**config.mk**
```make
export PLATFORM = asap7
export DESIGN_NAME = pipe_hazard_ctrl_flat
export DESIGN_NICKNAME = d
export VERILOG_FILES = /design/src/rtl/pipe_hazard_ctrl_pkg.sv /design/src/rtl/pipe_hazard_ctrl_if.sv /design/src/rtl/pipe_hazard_ctrl_hazard_scoreboard.sv /design/src/rtl/pipe_hazard_ctrl.sv /design/src/flat_wrapper.sv
export SDC_FILE = /design/constraint.sdc
export NUM_CORES = 1
export LEC_CHECK = 0
export BUFFER_PORTS_ARGS = -buffer_cell BUFx4_ASAP7_75t_R
export CORE_UTILIZATION = 30
export CORNER = TC
export CTS_BUF_LIST = BUFx4_ASAP7_75t_R BUFx8_ASAP7_75t_R BUFx16f_ASAP7_75t_R
export CTS_CLUSTER_SIZE = 14
export DETAILED_ROUTE_END_ITERATION = 16
export SETUP_SLACK_MARGIN = 2.0
export SYNTH_ARGS = -nofsm -noshare
export SYNTH_HDL_FRONTEND = slang
export SYNTH_SLANG_ARGS = --single-unit
```
**constraint.sdc**
```tcl
# times in ps, capacitances in fF
create_clock -name clk -period 350 [get_ports clk]
set_input_delay 0 -clock clk [delete_from_list [all_inputs] [get_ports clk]]
set_output_delay 0 -clock clk [all_outputs]
set_load 2 [all_outputs]
```
**src/rtl/pipe_hazard_ctrl_pkg.sv**
```systemverilog
// Shared constants and state encoding for the decode/execute hazard controller.
package pipe_hazard_ctrl_pkg;
  localparam int REGFILE_ADDR   = 3;
  localparam int DATAPATH_WIDTH = 32;
  localparam int INST_WIDTH     = 32;

  localparam int NREGS_DEF        = 2 ** REGFILE_ADDR;
  localparam int PEND_W_DEF       = 2;
  localparam int FLUSH_CYCLES_DEF = 3;
  localparam int STALLCNT_W_DEF   = 16;

  typedef enum logic {
    ST_RUN   = 1'b0,
    ST_FLUSH = 1'b1
  } state_e;

  typedef logic [REGFILE_ADDR-1:0] reg_addr_t;
endpackage

```
**src/rtl/pipe_hazard_ctrl_if.sv**
```systemverilog
// Decode/writeback/flush request bus and pipeline-control response bus.
interface pipe_hazard_ctrl_if;
  import pipe_hazard_ctrl_pkg::*;

  logic      dec_valid;
  logic      dec_uses_r1;
  reg_addr_t dec_r1;
  logic      dec_uses_r2;
  reg_addr_t dec_r2;
  logic      dec_wregen;
  reg_addr_t dec_wreg;
  logic      wb_valid;
  reg_addr_t wb_wreg;
  logic      flush_req;

  logic      fd_en;
  logic      de_en;
  logic      pipe_clear;
  logic      issue;
  logic      stall;
  logic [STALLCNT_W_DEF-1:0] stall_count;

  modport master (
    output dec_valid, dec_uses_r1, dec_r1, dec_uses_r2, dec_r2,
           dec_wregen, dec_wreg, wb_valid, wb_wreg, flush_req,
    input  fd_en, de_en, pipe_clear, issue, stall, stall_count
  );

  modport slave (
    input  dec_valid, dec_uses_r1, dec_r1, dec_uses_r2, dec_r2,
           dec_wregen, dec_wreg, wb_valid, wb_wreg, flush_req,
    output fd_en, de_en, pipe_clear, issue, stall, stall_count
  );
endinterface

```
**src/rtl/pipe_hazard_ctrl_hazard_scoreboard.sv**
```systemverilog
// Per-register count of in-flight writes between decode issue and writeback retire.
module hazard_scoreboard #(
  parameter int NREGS  = 8,
  parameter int PEND_W = 2,
  localparam int AW    = $clog2(NREGS)
) (
  input  logic          clk,
  input  logic          reset,
  input  logic          clr,
  input  logic          inc_en,
  input  logic [AW-1:0] inc_idx,
  input  logic          dec_en,
  input  logic [AW-1:0] dec_idx,
  input  logic [AW-1:0] r1_idx,
  input  logic [AW-1:0] r2_idx,
  input  logic [AW-1:0] w_idx,
  output logic          r1_busy,
  output logic          r2_busy,
  output logic          w_full
);
  logic [NREGS-1:0][PEND_W-1:0] pend_q, pend_d;

  always_comb begin
    pend_d = pend_q;
    for (int i = 0; i < NREGS; i++) begin
      logic inc_hit, dec_hit;
      inc_hit = inc_en && (inc_idx == AW'(i));
      dec_hit = dec_en && (dec_idx == AW'(i));
      if (clr)
        pend_d[i] = '0;
      else if (inc_hit && !dec_hit)
        pend_d[i] = pend_q[i] + PEND_W'(1);
      // A retire against an empty counter is a protocol error; hold at zero.
      else if (dec_hit && !inc_hit && pend_q[i] != '0)
        pend_d[i] = pend_q[i] - PEND_W'(1);
    end
  end

  always_ff @(posedge clk or negedge reset) begin
    if (!reset) pend_q <= '0;
    else        pend_q <= pend_d;
  end

  assign r1_busy = pend_q[r1_idx] != '0;
  assign r2_busy = pend_q[r2_idx] != '0;
  assign w_full  = pend_q[w_idx] == '1;

  a_no_underflow: assert property (@(posedge clk) disable iff (!reset)
    (dec_en && !clr) |-> (pend_q[dec_idx] != '0))
    else $error("hazard_scoreboard: retire of reg %0d with no write in flight", dec_idx);
endmodule

```
**src/rtl/pipe_hazard_ctrl.sv**
```systemverilog
// Drives the fetch/decode and decode/execute register enables, stalls on RAW
// hazards against in-flight writes, and sequences pipeline flushes.
module pipe_hazard_ctrl
  import pipe_hazard_ctrl_pkg::*;
#(
  parameter int NREGS        = NREGS_DEF,
  parameter int PEND_W       = PEND_W_DEF,
  parameter int FLUSH_CYCLES = FLUSH_CYCLES_DEF,
  parameter int STALLCNT_W   = STALLCNT_W_DEF
) (
  input logic              clk,
  input logic              reset,
  pipe_hazard_ctrl_if.slave bus
);
  localparam int FCW = (FLUSH_CYCLES > 1) ? $clog2(FLUSH_CYCLES) : 1;
  localparam logic [FCW-1:0] FC_LOAD = FCW'(FLUSH_CYCLES - 1);

  state_e                  state_q, state_d;
  logic [FCW-1:0]          flush_ctr_q, flush_ctr_d;
  logic [STALLCNT_W-1:0]   stall_count_q, stall_count_d;

  logic sb_clr, sb_inc, sb_dec;
  logic r1_busy, r2_busy, w_full, hazard;
  logic fd_en, de_en, pipe_clear, issue, stall;

  hazard_scoreboard #(.NREGS(NREGS), .PEND_W(PEND_W)) u_sb (
    .clk     (clk),
    .reset   (reset),
    .clr     (sb_clr),
    .inc_en  (sb_inc),
    .inc_idx (bus.dec_wreg),
    .dec_en  (sb_dec),
    .dec_idx (bus.wb_wreg),
    .r1_idx  (bus.dec_r1),
    .r2_idx  (bus.dec_r2),
    .w_idx   (bus.dec_wreg),
    .r1_busy (r1_busy),
    .r2_busy (r2_busy),
    .w_full  (w_full)
  );

  // No writeback bypass: a source retiring this cycle still counts as busy.
  assign hazard = bus.dec_valid & ((bus.dec_uses_r1 & r1_busy) |
                                   (bus.dec_uses_r2 & r2_busy) |
                                   (bus.dec_wregen  & w_full));

  always_comb begin
    state_d     = state_q;
    flush_ctr_d = flush_ctr_q;
    fd_en       = 1'b1;
    de_en       = 1'b1;
    pipe_clear  = 1'b0;
    issue       = 1'b0;
    stall       = 1'b0;
    sb_clr      = 1'b0;
    sb_inc      = 1'b0;
    sb_dec      = 1'b0;
    unique case (state_q)
      ST_RUN: begin
        if (bus.flush_req) begin
          fd_en       = 1'b0;
          pipe_clear  = 1'b1;
          sb_clr      = 1'b1;
          state_d     = ST_FLUSH;
          flush_ctr_d = FC_LOAD;
        end else begin
          stall  = hazard;
          issue  = bus.dec_valid & ~hazard;
          fd_en  = ~hazard;
          sb_inc = issue & bus.dec_wregen;
          sb_dec = bus.wb_valid;
        end
      end
      ST_FLUSH: begin
        fd_en      = 1'b0;
        pipe_clear = 1'b1;
        if (bus.flush_req)
          flush_ctr_d = FC_LOAD;
        else if (flush_ctr_q == '0)
          state_d = ST_RUN;
        else
          flush_ctr_d = flush_ctr_q - FCW'(1);
      end
      default: state_d = ST_RUN;
    endcase
    stall_count_d = (stall && stall_count_q != '1) ? stall_count_q + STALLCNT_W'(1)
                                                   : stall_count_q;
  end

  always_ff @(posedge clk or negedge reset) begin
    if (!reset) begin
      state_q       <= ST_RUN;
      flush_ctr_q   <= '0;
      stall_count_q <= '0;
    end else begin
      state_q       <= state_d;
      flush_ctr_q   <= flush_ctr_d;
      stall_count_q <= stall_count_d;
    end
  end

  assign bus.fd_en       = fd_en;
  assign bus.de_en       = de_en;
  assign bus.pipe_clear  = pipe_clear;
  assign bus.issue       = issue;
  assign bus.stall       = stall;
  assign bus.stall_count = stall_count_q;
endmodule

```
**src/flat_wrapper.sv**
```systemverilog
// flat-port wrapper written by rule: the top's interface ports become plain ports
module pipe_hazard_ctrl_flat import pipe_hazard_ctrl_pkg::*;
#(
  parameter int NREGS        = NREGS_DEF,
  parameter int PEND_W       = PEND_W_DEF,
  parameter int FLUSH_CYCLES = FLUSH_CYCLES_DEF,
  parameter int STALLCNT_W   = STALLCNT_W_DEF
)
  (clk, reset, bus_dec_valid, bus_dec_uses_r1, bus_dec_r1, bus_dec_uses_r2, bus_dec_r2, bus_dec_wregen, bus_dec_wreg, bus_wb_valid, bus_wb_wreg, bus_flush_req, bus_fd_en, bus_de_en, bus_pipe_clear, bus_issue, bus_stall, bus_stall_count);
  pipe_hazard_ctrl_if bus_i ();
  input logic clk;
  input logic reset;
  input wire logic [$bits(bus_i.dec_valid)-1:0] bus_dec_valid;
  input wire logic [$bits(bus_i.dec_uses_r1)-1:0] bus_dec_uses_r1;
  input wire logic [$bits(bus_i.dec_r1)-1:0] bus_dec_r1;
  input wire logic [$bits(bus_i.dec_uses_r2)-1:0] bus_dec_uses_r2;
  input wire logic [$bits(bus_i.dec_r2)-1:0] bus_dec_r2;
  input wire logic [$bits(bus_i.dec_wregen)-1:0] bus_dec_wregen;
  input wire logic [$bits(bus_i.dec_wreg)-1:0] bus_dec_wreg;
  input wire logic [$bits(bus_i.wb_valid)-1:0] bus_wb_valid;
  input wire logic [$bits(bus_i.wb_wreg)-1:0] bus_wb_wreg;
  input wire logic [$bits(bus_i.flush_req)-1:0] bus_flush_req;
  output wire logic [$bits(bus_i.fd_en)-1:0] bus_fd_en;
  output wire logic [$bits(bus_i.de_en)-1:0] bus_de_en;
  output wire logic [$bits(bus_i.pipe_clear)-1:0] bus_pipe_clear;
  output wire logic [$bits(bus_i.issue)-1:0] bus_issue;
  output wire logic [$bits(bus_i.stall)-1:0] bus_stall;
  output wire logic [$bits(bus_i.stall_count)-1:0] bus_stall_count;
  assign bus_i.dec_valid = bus_dec_valid;
  assign bus_i.dec_uses_r1 = bus_dec_uses_r1;
  assign bus_i.dec_r1 = bus_dec_r1;
  assign bus_i.dec_uses_r2 = bus_dec_uses_r2;
  assign bus_i.dec_r2 = bus_dec_r2;
  assign bus_i.dec_wregen = bus_dec_wregen;
  assign bus_i.dec_wreg = bus_dec_wreg;
  assign bus_i.wb_valid = bus_wb_valid;
  assign bus_i.wb_wreg = bus_wb_wreg;
  assign bus_i.flush_req = bus_flush_req;
  assign bus_fd_en = bus_i.fd_en;
  assign bus_de_en = bus_i.de_en;
  assign bus_pipe_clear = bus_i.pipe_clear;
  assign bus_issue = bus_i.issue;
  assign bus_stall = bus_i.stall;
  assign bus_stall_count = bus_i.stall_count;
  pipe_hazard_ctrl #(.NREGS(NREGS), .PEND_W(PEND_W), .FLUSH_CYCLES(FLUSH_CYCLES), .STALLCNT_W(STALLCNT_W)) u_core (.clk(clk), .reset(reset), .bus(bus_i));
endmodule
```
* Yosys cells after proc, flatten, opt, wreduce, memory -nomap -nowiden *
Cells that the tools add are included.

storage, ports and cells
  register bits after elaboration = 35
  input port bits = 20
  output and inout bits = 21
  word-level logic and storage cells = 189

cells by class
  $add $sub $neg = 18
  $lt $le $gt $ge = 3
  eq/ne operators = 18
  multiplexer cells = 50
  bitwise logic cells = 10
  reduce and logical (&&, ||, !) cells = 79

operator list
  operator                 number
  $mux W2                  30
  $logic_and A1 B1 Y1      41
  $eq A3 B3 Y1 const B     8
  $reduce_bool A3 Y1       8
  $reduce_bool A2 Y1       10
  $bmux W2 S3              3
  $sub A2 B1 Y2 const B    9
  $add A16 B1 Y16 const B  1
  $add A2 B1 Y2 const B    8
  $logic_not A1 Y1         16
  $ne A16 B16 Y1 const B   1
  $mux W1                  13
  $eq A3 B2 Y1 const B     4
  $lt A3 B4 Y1 const B     3
  $and A1 B1 Y1            6
  $eq A3 B1 Y1 const B     2
  $logic_not A3 Y1         2
  $pmux W1 S2              3
  $pmux W2 S2              1
  $ne A3 B3 Y1 const B     1
  $eq A2 B2 Y1 const B     1
  $logic_not A2 Y1         1
  $ne A2 B2 Y1 const B     1
  $not A1 Y1               2
  other kinds (2)          3

* Longest topological paths before layout *
Gate-level depths: netlist of the first run.

  word-level depth = 19
  gate-level depth with buffers = 10

* Cells and area by module *
From an unflattened synthesis of the first run, not the netlist that was laid out.

second synthesis, totals
  cell total of the unflattened synthesis = 302
  area total of the unflattened synthesis = 39.556 um2

by module, submodules not included
  module             times used  cells an instance  area an instance (um2)  sequential area each (um2)
  hazard_scoreboard  1           199                24.480                  6.065
  pipe_hazard_ctrl   1           103                15.076                  7.203

* Worst setup path after synthesis of the first run *
OpenSTA, ideal clock, no wires.

  kind = reg-to-reg
  start point = register u_core.stall_count_q[0], in the netlist u_core.bus.stall_count[0]
  end point = register u_core.stall_count_q[9], in the netlist u_core.bus.stall_count[9]
  setup time = 27.1 ps
  data arrival time = 335.1 ps
  slack = -12.2 ps
  stages on the path, launching flop included = 9
  period minus slack after synthesis = 362.2 ps
  cell sequence = DFFASRHQNx1 OR4x1 OR3x1 OR2x2 OR3x1 NOR3x1 BUFx3 OR3x1 XNOR2x1

between the ends
  word-level cells in the longest chain between the ends = 2
  elaborated cells on any way between the ends = 3
  those cells by class = add/sub (1); eq/ne (1); reduce/logical (1)

RTL lines
  what                                                                     RTL line                text
  start, declared                                                          pipe_hazard_ctrl.sv:20  logic [STALLCNT_W-1:0] stall_count_q, stall_count_d;
  start signal, assigned                                                   pipe_hazard_ctrl.sv:98  stall_count_q <= stall_count_d;
  parallel branches: the longest is 2 deep, another holds $add A16 B1 Y16  n/a

Parallel ways; which one is timed is not known.
A chain may end at the register's enable or synchronous reset.

* Final worst setup path of the first run *
  start point = register u_core.u_sb.pend_q[4] in the netlist's numbering
  end point = output bus_fd_en

between the ends
  word-level cells in the longest chain between the ends = 10
  elaborated cells on any way between the ends = 18
  those cells by class = eq/ne (1); mux (8); bitwise (7); reduce/logical (2)

RTL lines
  what                                          RTL line                                                                            text
  start, declared                               pipe_hazard_ctrl_hazard_scoreboard.sv:21                                            logic [NREGS-1:0][PEND_W-1:0] pend_q, pend_d;
  start signal, assigned                        pipe_hazard_ctrl_hazard_scoreboard.sv:41                                            else pend_q <= pend_d;
  $bmux W2 S3, on equally long branches         pipe_hazard_ctrl_hazard_scoreboard.sv:44, pipe_hazard_ctrl_hazard_scoreboard.sv:45
  $mux W2, on equally long branches             pipe_hazard_ctrl_hazard_scoreboard.sv:44, pipe_hazard_ctrl_hazard_scoreboard.sv:45
  $reduce_bool A2 Y1, on equally long branches  pipe_hazard_ctrl_hazard_scoreboard.sv:44, pipe_hazard_ctrl_hazard_scoreboard.sv:45
  $and A1 B1 Y1, on equally long branches       pipe_hazard_ctrl.sv:43, pipe_hazard_ctrl.sv:44
  $or A1 B1 Y1                                  pipe_hazard_ctrl.sv:43                                                              assign hazard = bus.dec_valid & ((bus.dec_uses_r1 & r1_busy) |
  $or A1 B1 Y1 (*)                              pipe_hazard_ctrl.sv:44                                                              (bus.dec_uses_r2 & r2_busy) |
  $and A1 B1 Y1 (*)                             pipe_hazard_ctrl.sv:43
  $not A1 Y1 (*)                                pipe_hazard_ctrl.sv:69                                                              fd_en = ~hazard;
  $mux W1 (*)                                   pipe_hazard_ctrl.sv:60                                                              if (bus.flush_req) begin
  $pmux W1 S2 (*)                               pipe_hazard_ctrl.sv:58                                                              unique case (state_q)
  end, declared                                 flat_wrapper.sv:23                                                                  output wire logic [$bits(bus_i.fd_en)-1:0] bus_fd_en;

Every way passes the cells marked *; elsewhere a longest branch is shown, timed or not. The select of a mux whose other input is x is not followed.

==> results of run 1 <==
[critical path, cell delays in order, from the launching register on]
cell and delay [ps]:
DFFASRHQNx1 68, OR3x1 33, OA211x2 40, OR3x1 37
AND3x4 29, BUFx6f 20, AND2x4 20, OA21x2 24
BUFx6f 18
[per-layer routing]
layer	vias to the layer above	global-route usage, %	routed length (um)
M7	-	0	0
M6	0	0	0
M5	0	1.48	17
M4	23	2.39	80
M3	160	12.6	439
M2	1745	13.9	353
M1	1261	-	-
[state kept, by name, indices dropped and copies added, names as in the netlist]
signal and cells:
u_core.flush_ctr_q 2, u_core.bus.stall_count 16, u_core.u_sb.pend_q 16, u_core.state_q 1
[final cells by class]
cell class	instances	area, um^2	share of cell area, %
Multi-Input combinational cell	209	22.6	43.7
Timing Repair Buffer	87	8.70	16.9
Clock inverter	3	0.233	0.452
Sequential cell	35	13.3	25.7
Tie cell	36	1.57	3.05
Inverter	53	2.33	4.52
Clock buffer	5	0.510	0.990
Tap cell	82	2.39	4.64
[metrics by stage]
stage,utilization (%),TNS [ps],area [um^2],power [mW]
finish,41.3,-0.417,51.6,0.295
global route,41.3,-18.4,51.6,0.308
CTS,40.5,0,50.6,0.290
detailed placement,38.5,0,48.1,0.206
global placement,38.5,0,48.1,0.204
floorplan,-,-89.1,40.2,0.167
[worst min-delay path by stage]
stage | start | end | slack [ps] | cells after the start
after floorplan | reset | u_core.bus.stall_count[0] | -21 | 0
after global placement | reset | u_core.bus.stall_count[3] | 23 | 1
after detailed placement | reset | u_core.bus.stall_count[3] | 23 | 1
after CTS | bus_wb_wreg[0] | u_core.u_sb.pend_q[8] | 3 | 4
after global routing | bus_wb_wreg[0] | u_core.u_sb.pend_q[8] | 6 | 4
final | bus_wb_wreg[0] | u_core.u_sb.pend_q[8] | 5 | 4
[logic make-up (layout without fill, tap and decap cells)]
family	Yosys count	in the layout	share of synthesized area (%)
AOI/OAI and AO/OA	59	60	18.0
and+or+nand+nor	134	134	32.8
buffers and inverters	61	148	8.11
DFF	35	35	34.3
other	1	36	0.113
xor gates and xnor gates	15	15	6.60
[cells in the final DEF (no fill, tap or decap), types with 2 or more instances in the layout]
master	n
AO22x1	2
OR2x2	12
AO211x2	2
INVx1	52
AOI221x1	2
AND3x1	21
BUFx3	36
OR5x1	3
INVx2	2
NAND2x1	17
AO21x1	13
OR4x1	9
BUFx4	41
OA211x2	13
BUFx2	5
AO21x2	3
OAI21x1	7
BUFx6f	7
AOI211x1	2
TIEHIx1	36
AO32x1	7
AND4x1	12
AOI21x1	6
DFFASRHQNx1	35
OA21x2	3
XNOR2x1	10
AND5x1	2
OR3x1	28
NOR3x1	3
BUFx4f	2
NOR2x1	10
XNOR2x2	5
NAND3x1	3
AND2x2	8
[power groups by stage]
stage	Sequential, mW	Combinational, mW	Clock [mW]
floorplan	0.106	0.0607	0
global placement	0.105	0.0993	0
detailed placement	0.106	0.0999	0
CTS	0.103	0.110	0.0777
global route	0.104	0.122	0.0822
finish	0.103	0.116	0.0756
[what timing repair did]
action,4_1_cts,5_1_grt
endpoints found under the hold margin,39,0
gates cloned,0,1
hold buffers,5,0
pin swaps,7,13
resized for setup,6,7
setup buffers,11,7
endpoints found under the setup margin,3,13
==> impl_metrics.json, run 1 <==
{
  "synthFlopType": "DFFASRHQNx1",
  "finalClockSkew_ps": 4.33,
  "worst_pin_slew_ps": 164,
  "avgViaCountPerCell": 6.25,
  "grt_overflow": 0,
  "via_count": 3189,
  "synth_cell_type_count": 34,
  "rr_endpoint": "u_core.u_sb.pend_q[4]",
  "setup_viol": 1,
  "ios": 41,
  "place_ws_ps": 13.3,
  "grt_util_all_layers_pct": 6.23,
  "start_util_pct": 30.9,
  "p_comb_share_pct": 39.5,
  "area_growth_pct": 33.4,
  "synth_top_cells_by_area": "DFFASRHQNx1 34%, OR3x1 6.6%, INVx1 6.0%",
  "ys_seq_area_share_pct": 34.3,
  "start_kind": "register",
  "layout-drive-gt1-share_pct": 34.6,
  "worst_slack_ps": -0.417,
  "r2r_setup_slack_ps": 3,
  "dp_hpwl_um": 663,
  "crit_end": "bus_fd_en",
  "synth_commonest_cells": "53 x INVx1, 35 x DFFASRHQNx1, 29 x OR3x1",
  "hold_violations": 0,
  "cts_made_buffers": 5,
  "grt_max_degree": 36,
  "finalNonFillerCells": 510,
  "cts-root-buf": "BUFx4",
  "power.density_nw_per_um2": 5710,
  "p_sw_share_pct": 37.8,
  "syn_area_um2": 38.7,
  "maxCapViolCount": 0,
  "synth.most_common_cell": "INVx1",
  "clk_path_buf_depth": 2,
  "diodes": 0,
  "cts.sinks": 35,
  "critPathArrivalTime_ps": 350,
  "die_w_um": 13.4,
  "drc": 0,
  "critPathLaunch": "u_core.u_sb.pend_q[4]",
  "vdd_ir_drop_max_uv": 2840,
  "violations": "negative setup slack",
  "fp.dieH_um": 13.4,
  "switchingPower_mw": 0.111,
  "drtIter0Drc": 96,
  "hold_class": "in -> reg",
  "p_seq_share_pct": 34.8,
  "fmax_ghz": 2.85,
  "cts_tree": "built",
  "die_area_um2": 178,
  "nets": 447,
  "fp-row-count": 41,
  "status": "finished with violations",
  "power.leakage_nw": 45.2,
  "period_share_pct": 100,
  "rsz0062_at_grt": "yes",
  "yosysWarnings": 1,
  "slew_headroom_pct": 48.6,
  "synth_cells": 305,
  "worstSetupPathType": "reg -> out",
  "drv_slew": 0,
  "gp_congestion": 0.566,
  "async_flop_share_pct": 100,
  "dpl.cell_count": 478,
  "htreeDepth": 2,
  "drt_wl_total_um": 891,
  "internal_power_mw": 0.183,
  "critPathMaxFanout": 5,
  "ys_seq_elements": 35,
  "io_buffers": 39,
  "worstSkewPairLatency_ps": 58,
  "whs_ps": 4.97,
  "rr_startpoint": "u_core.u_sb.pend_q[14]",
  "nFillCells": 659,
  "avgSynthCellArea_um2": 0.127,
  "worstRegToRegCells": 10,
  "yosysTopAreaCellShare_pct": 34.3,
  "cp-end-kind": "output port",
  "avgRoutedWirePerCell_um": 1.75,
  "clk_pin_slew_ps": 24,
  "clock_power_share_pct": 25.7,
  "min_period_ps": 350,
  "grt_pass1_wl_um": 1430,
  "drtAntennaViolNets": 0,
  "core_area_um2": 125,
  "cp_data_required_time_ps": 350,
  "synth_top_cell_by_area": "DFFASRHQNx1",
  "grt_pass1_vias": 3105,
  "firstDrtPassIters": 4
}
Power figures use the tool's default switching activity.
==> inputs of run 2 (changes only) <==
--- a/config.mk
+++ b/config.mk
@@ -6,11 +6,15 @@
 export NUM_CORES = 1
 export LEC_CHECK = 0
 export BUFFER_PORTS_ARGS = -buffer_cell BUFx4_ASAP7_75t_R
+export CELL_PAD_IN_SITES_DETAIL_PLACEMENT = 1
+export CELL_PAD_IN_SITES_GLOBAL_PLACEMENT = 2
 export CORE_UTILIZATION = 30
 export CORNER = TC
 export CTS_BUF_LIST = BUFx4_ASAP7_75t_R BUFx8_ASAP7_75t_R BUFx16f_ASAP7_75t_R
 export CTS_CLUSTER_SIZE = 14
 export DETAILED_ROUTE_END_ITERATION = 16
+export PLACE_DENSITY_LB_ADDON = 0.1
+export RECOVER_POWER = 25
 export SETUP_SLACK_MARGIN = 2.0
 export SYNTH_ARGS = -nofsm -noshare
 export SYNTH_HDL_FRONTEND = slang
==> impl_metrics.json, run 2 (synthesized netlist as in run 1, its figures left out) <==
{
  "cts.sinks": 35,
  "grt_pass1_vias": 3072,
  "grt_pass1_wl_um": 1520,
  "fin_area_um2": 51.2,
  "start_kind": "register",
  "worst_slack_ps": 4.70,
  "clk_path_buf_depth": 2,
  "drv_slew": 0,
  "place_ws_ps": 8.42,
  "gp_congestion": 0.537,
  "setup_viol": 0,
  "nets": 443,
  "io_buffers": 39,
  "worstRegToRegCells": 10,
  "cp_data_required_time_ps": 350,
  "htreeDepth": 2,
  "finalNonFillerCells": 506,
  "min_period_ps": 345,
  "path_delay_family": "simple AND/OR/NAND/NOR gates",
  "grt_overflow": 0,
  "m4WireLength_um": 42,
  "period_share_pct": 98.7,
  "critPathLaunch": "u_core.u_sb.pend_q[11]",
  "avgViaCountPerCell": 6.19,
  "crit_slowest_cell": "DFFASRHQNx1",
  "fin_total_pwr_mw": 0.293,
  "cts_tree": "built",
  "hold_violations": 0,
  "cts-root-buf": "BUFx4",
  "via_count": 3133,
  "ios": 41,
  "cp-end-kind": "output port",
  "nFillCells": 849,
  "worstPathCellList": "OR2x2, OA211x2, OR4x2, AND3x2, BUFx6f, AND2x4, OA21x2, BUFx4f",
  "layout-drive-gt1-share_pct": 33.7,
  "avgRoutedWirePerCell_um": 1.89,
  "rr_endpoint": "u_core.u_sb.pend_q[4]",
  "drtIter0Drc": 52,
  "diodes": 0,
  "critPathArrivalTime_ps": 345,
  "grt_util_all_layers_pct": 6.71,
  "worst_pin_slew_ps": 166,
  "layout_commonest_cell": "INVx1",
  "mostFrequentLayoutCells": "53 x INVx1, 43 x BUFx4, 36 x TIEHIx1, 35 x DFFASRHQNx1, 31 x BUFx3",
  "drtAntennaViolNets": 0,
  "critPathMaxFanout": 4,
  "slew_headroom_pct": 48.3,
  "max_stage_delay_ps": 75,
  "drt_wl_total_um": 956,
  "worstSkewPairLatency_ps": 57,
  "drc": 0,
  "r2r_setup_slack_ps": 7,
  "dpl.cell_count": 475,
  "grt_max_degree": 36,
  "rsz0062_at_grt": "yes",
  "cts_made_buffers": 5,
  "fp.dieH_um": 13.4,
  "final.setup.tns_ps": 0,
  "fp-row-count": 41,
  "worstSetupPathType": "reg -> out",
  "m2_length_um": 429,
  "firstDrtPassIters": 3,
  "rr_startpoint": "u_core.u_sb.pend_q[10]",
  "die_w_um": 13.4,
  "finalClockSkew_ps": 3.60,
  "maxCapViolCount": 0,
  "post-route-util_pct": 41.0,
  "placed_cell_area_um2": 48.0,
  "fmax_ghz": 2.90,
  "clk_pin_slew_ps": 22,
  "dr_wl_m3_um": 459,
  "die_area_um2": 178,
  "cp.depth": 8,
  "start_util_pct": 30.9,
  "power.density_nw_per_um2": 5730,
  "crit_end": "bus_fd_en",
  "hold_class": "in -> async",
  "vdd_ir_drop_max_uv": 4300,
  "core_area_um2": 125,
  "dp_hpwl_um": 735,
  "whs_ps": 6.43,
  "area_growth_pct": 32.4,
  "power.leakage_nw": 45.0,
  "status": "finished, final reports clean",
  "critPathBufInv": 2
}
==> run 2: what timing repair did <==
| item | 4_1_cts | 5_1_grt |
|---|---|---|
| hold buffers | 5 | 0 |
| pin swaps | 4 | 13 |
| resized for setup | 6 | 6 |
| setup buffers | 11 | 7 |
| hold endpoints to repair | 39 | 0 |
| cloned | 0 | 0 |
| setup endpoints to repair | 3 | 18 |
==> run 2: worst min path at each step <==
| stage | cells after the start | to | from | slack [ps] |
|---|---|---|---|---|
| after floorplan | 0 | u_core.bus.stall_count[0] | reset | -21 |
| after global placement | 1 | u_core.u_sb.pend_q[10] | reset | 21 |
| after detailed placement | 1 | u_core.u_sb.pend_q[10] | reset | 21 |
| after CTS | 4 | u_core.u_sb.pend_q[8] | bus_wb_wreg[0] | 7 |
| after global routing | 4 | u_core.u_sb.pend_q[8] | bus_wb_wreg[0] | 8 |
| final | 3 | u_core.u_sb.pend_q[10] | reset | 6 |
==> run 2: final cells by class <==
type | count | area (um^2) | share of cell area [%]
Multi-Input combinational cell | 208 | 22.4 | 43.7
Sequential cell | 35 | 13.3 | 25.9
Timing Repair Buffer | 84 | 8.51 | 16.6
Tap cell | 82 | 2.39 | 4.67
Inverter | 53 | 2.32 | 4.53
Tie cell | 36 | 1.57 | 3.08
Clock buffer | 6 | 0.612 | 1.20
Clock inverter | 2 | 0.146 | 0.285
==> run 2: metal layers <==
| metal | vias up | GRT usage [%] | share of wire, % |
|---|---|---|---|
| M7 | - | 0 | 0 |
| M6 | 0 | 0 | 0 |
| M5 | 0 | 1.76 | 2.6 |
| M4 | 28 | 1.43 | 4.4 |
| M3 | 108 | 13.1 | 48 |
| M2 | 1747 | 16.5 | 45 |
| M1 | 1250 | - | - |
==> run 2: worst register-to-register path, stage by stage, from the launching register on <==
cell and delay [ps]:
DFFASRHQNx1 70, BUFx3 26, AND3x1 28, AOI211x1 12, OA211x2 38, NOR3x1 21
BUFx6f 27, BUFx6f 19, AND4x2 39, OR2x2 23, AO32x1 24
==> run 2: power by group <==
group | internal (mW) | total (mW) | leakage (nW) | switching (mW)
Combinational | 0.0583 | 0.114 | 38.7 | 0.0559
Sequential | 0.0937 | 0.103 | 5.38 | 0.00929
Clock | 0.0330 | 0.0760 | 0.870 | 0.0430
==> inputs of run 3 (changes only) <==
--- a/config.mk
+++ b/config.mk
@@ -5,14 +5,14 @@
 export SDC_FILE = /design/constraint.sdc
 export NUM_CORES = 1
 export LEC_CHECK = 0
-export BUFFER_PORTS_ARGS = -buffer_cell BUFx4_ASAP7_75t_R
 export CELL_PAD_IN_SITES_DETAIL_PLACEMENT = 1
 export CELL_PAD_IN_SITES_GLOBAL_PLACEMENT = 2
-export CORE_UTILIZATION = 30
+export CORE_UTILIZATION = 37
 export CORNER = TC
 export CTS_BUF_LIST = BUFx4_ASAP7_75t_R BUFx8_ASAP7_75t_R BUFx16f_ASAP7_75t_R
 export CTS_CLUSTER_SIZE = 14
 export DETAILED_ROUTE_END_ITERATION = 16
+export DONT_BUFFER_PORTS = 1
 export PLACE_DENSITY_LB_ADDON = 0.1
 export RECOVER_POWER = 25
 export SETUP_SLACK_MARGIN = 2.0
==> impl_metrics.json, run 3 (synthesized netlist as in run 1, its figures left out) <==
{
  "status": "finished, final reports clean",
  "max_stage_delay_ps": 70,
  "rr_startpoint": "u_core.u_sb.pend_q[12]",
  "cts_made_buffers": 5,
  "nets": 405,
  "critPathMaxFanout": 16,
  "firstDrtPassIters": 3,
  "grt_util_all_layers_pct": 7.73,
  "die_w_um": 12.2,
  "drt_wl_total_um": 929,
  "gr-usage-m2_pct": 17.1,
  "maxCapViolCount": 0,
  "worstSkewPairLatency_ps": 57,
  "grt_max_degree": 36,
  "cts_tree": "built",
  "diodes": 0,
  "layout_commonest_cell": "INVx1",
  "placed_cell_area_um2": 43.5,
  "avgViaCountPerCell": 6.48,
  "crit_slowest_cell": "DFFASRHQNx1",
  "fp.dieH_um": 12.2,
  "multi_input_area_um2": 22.3,
  "clk_path_buf_depth": 2,
  "nFillCells": 697,
  "seq_area_um2": 13.3,
  "fp-row-count": 37,
  "hold_violations": 0,
  "grtUsagem3_pct": 15.7,
  "fin_total_pwr_mw": 0.266,
  "use_m4_pct": 2.94,
  "io_buffers": 0,
  "start_kind": "register",
  "hold_class": "in -> async",
  "drtIter0Drc": 81,
  "cts-root-buf": "BUFx4",
  "drtAntennaViolNets": 0,
  "core_area_um2": 101,
  "setup_viol": 0,
  "worstRegToRegCells": 7,
  "dp_hpwl_um": 714,
  "grt-busiest-layer": "M2",
  "cp.depth": 7,
  "worstSetupPathType": "reg -> reg",
  "power.leakage_nw": 36.5,
  "rsz0062_at_grt": "yes",
  "slew_headroom_pct": 48.4,
  "drc": 0,
  "grt_pass1_vias": 3015,
  "vdd_ir_drop_max_uv": 2380,
  "mostFrequentLayoutCells": "53 x INVx1, 36 x TIEHIx1, 35 x DFFASRHQNx1, 28 x OR3x1, 28 x BUFx3",
  "finalClockSkew_ps": 3.87,
  "crit_end": "u_core.bus.stall_count[8]",
  "r2r_setup_slack_ps": 8,
  "ios": 41,
  "fin_area_um2": 46.3,
  "min_period_ps": 342,
  "grt_pass1_wl_um": 1480,
  "cp_data_required_time_ps": 390,
  "fmax_ghz": 2.93,
  "die_area_um2": 149,
  "layout-drive-gt1-share_pct": 26.7,
  "period_share_pct": 97.7,
  "avgRoutedWirePerCell_um": 2.02,
  "start_util_pct": 38.1,
  "htreeDepth": 2,
  "clk_pin_slew_ps": 22,
  "final.setup.tns_ps": 0,
  "rr_endpoint": "u_core.bus.stall_count[8]",
  "worst_pin_slew_ps": 165,
  "path_delay_family": "simple AND/OR/NAND/NOR gates",
  "critPathBufInv": 0,
  "place_ws_ps": 6.00,
  "drv_slew": 0,
  "area_growth_pct": 19.7,
  "worstPathCellList": "OR3x1, OA211x2, OR4x2, AND3x2, AO21x2, OR4x1, XNOR2x2",
  "gp_congestion": 0.554,
  "worst_slack_ps": 8.22,
  "post-route-util_pct": 45.6,
  "power.density_nw_per_um2": 5760,
  "cp-end-kind": "register",
  "critPathArrivalTime_ps": 382,
  "grt_overflow": 0,
  "cts.sinks": 35,
  "via_count": 2982,
  "critPathLaunch": "u_core.u_sb.pend_q[12]"
}
## run 3: area by class of cell
class,instances,area share (%)
multi-input combinational,208,48.2
timing repair buffer,46,8.45
clock inverter,2,0.315
clock buffer,6,1.32
inverter,53,5.01
sequential,35,28.7
tap,74,4.66
tie,36,3.40
## run 3: worst min-delay path by stage
stage / from / endpoint / slack (ps)
final: reset / u_core.u_sb.pend_q[6] / 0.08
after global routing: bus_wb_wreg[1] / u_core.u_sb.pend_q[2] / 2
after CTS: bus_wb_wreg[1] / u_core.u_sb.pend_q[2] / 1
after detailed placement: reset / u_core.u_sb.pend_q[6] / -20
after global placement: reset / u_core.u_sb.pend_q[7] / -20
after floorplan: reset / u_core.bus.stall_count[0] / -21
## run 3: routing by layer
| layer | up-vias | share of wire [%] | wire length (um) |
|---|---|---|---|
| M1 | 1175 | - | - |
| M2 | 1667 | 41 | 377 |
| M3 | 110 | 48 | 450 |
| M4 | 30 | 7.9 | 73 |
| M5 | 0 | 3.0 | 28 |
| M6 | 0 | 0 | 0 |
| M7 | - | 0 | 0 |
## run 3: worst register-to-register path, stage delays in order, from the launching register on
cell	delay, ps
DFFASRHQNx1	70
OR3x1	34
OA211x2	35
OR4x2	47
AND3x2	21
AO21x2	42
OR4x1	47
XNOR2x2	30
## run 3: power by group
group	leakage [nW]	switching [mW]	internal [mW]
logic	30.3	0.0496	0.0399
registers	5.38	0.00843	0.0937
clock network	0.870	0.0419	0.0329
## run 3: timing repair
action	4_1_cts	5_1_grt
pin swaps	0	1
hold buffers	16	0
hold endpoints to repair	53	0
endpoints found under the setup margin	2	8
setup buffers	2	6
resized for setup	3	1
## run 3: through the flow
stage | instances | hold slack (ps)
3_5_place_dp | 428 | -20.3
4_1_cts | 454 | 1.36
3_3_place_gp | 428 | -20.2
2_1_floorplan | 340 | -21.2
5_1_grt | 460 | 2.36
6_report | 460 | 0.0799
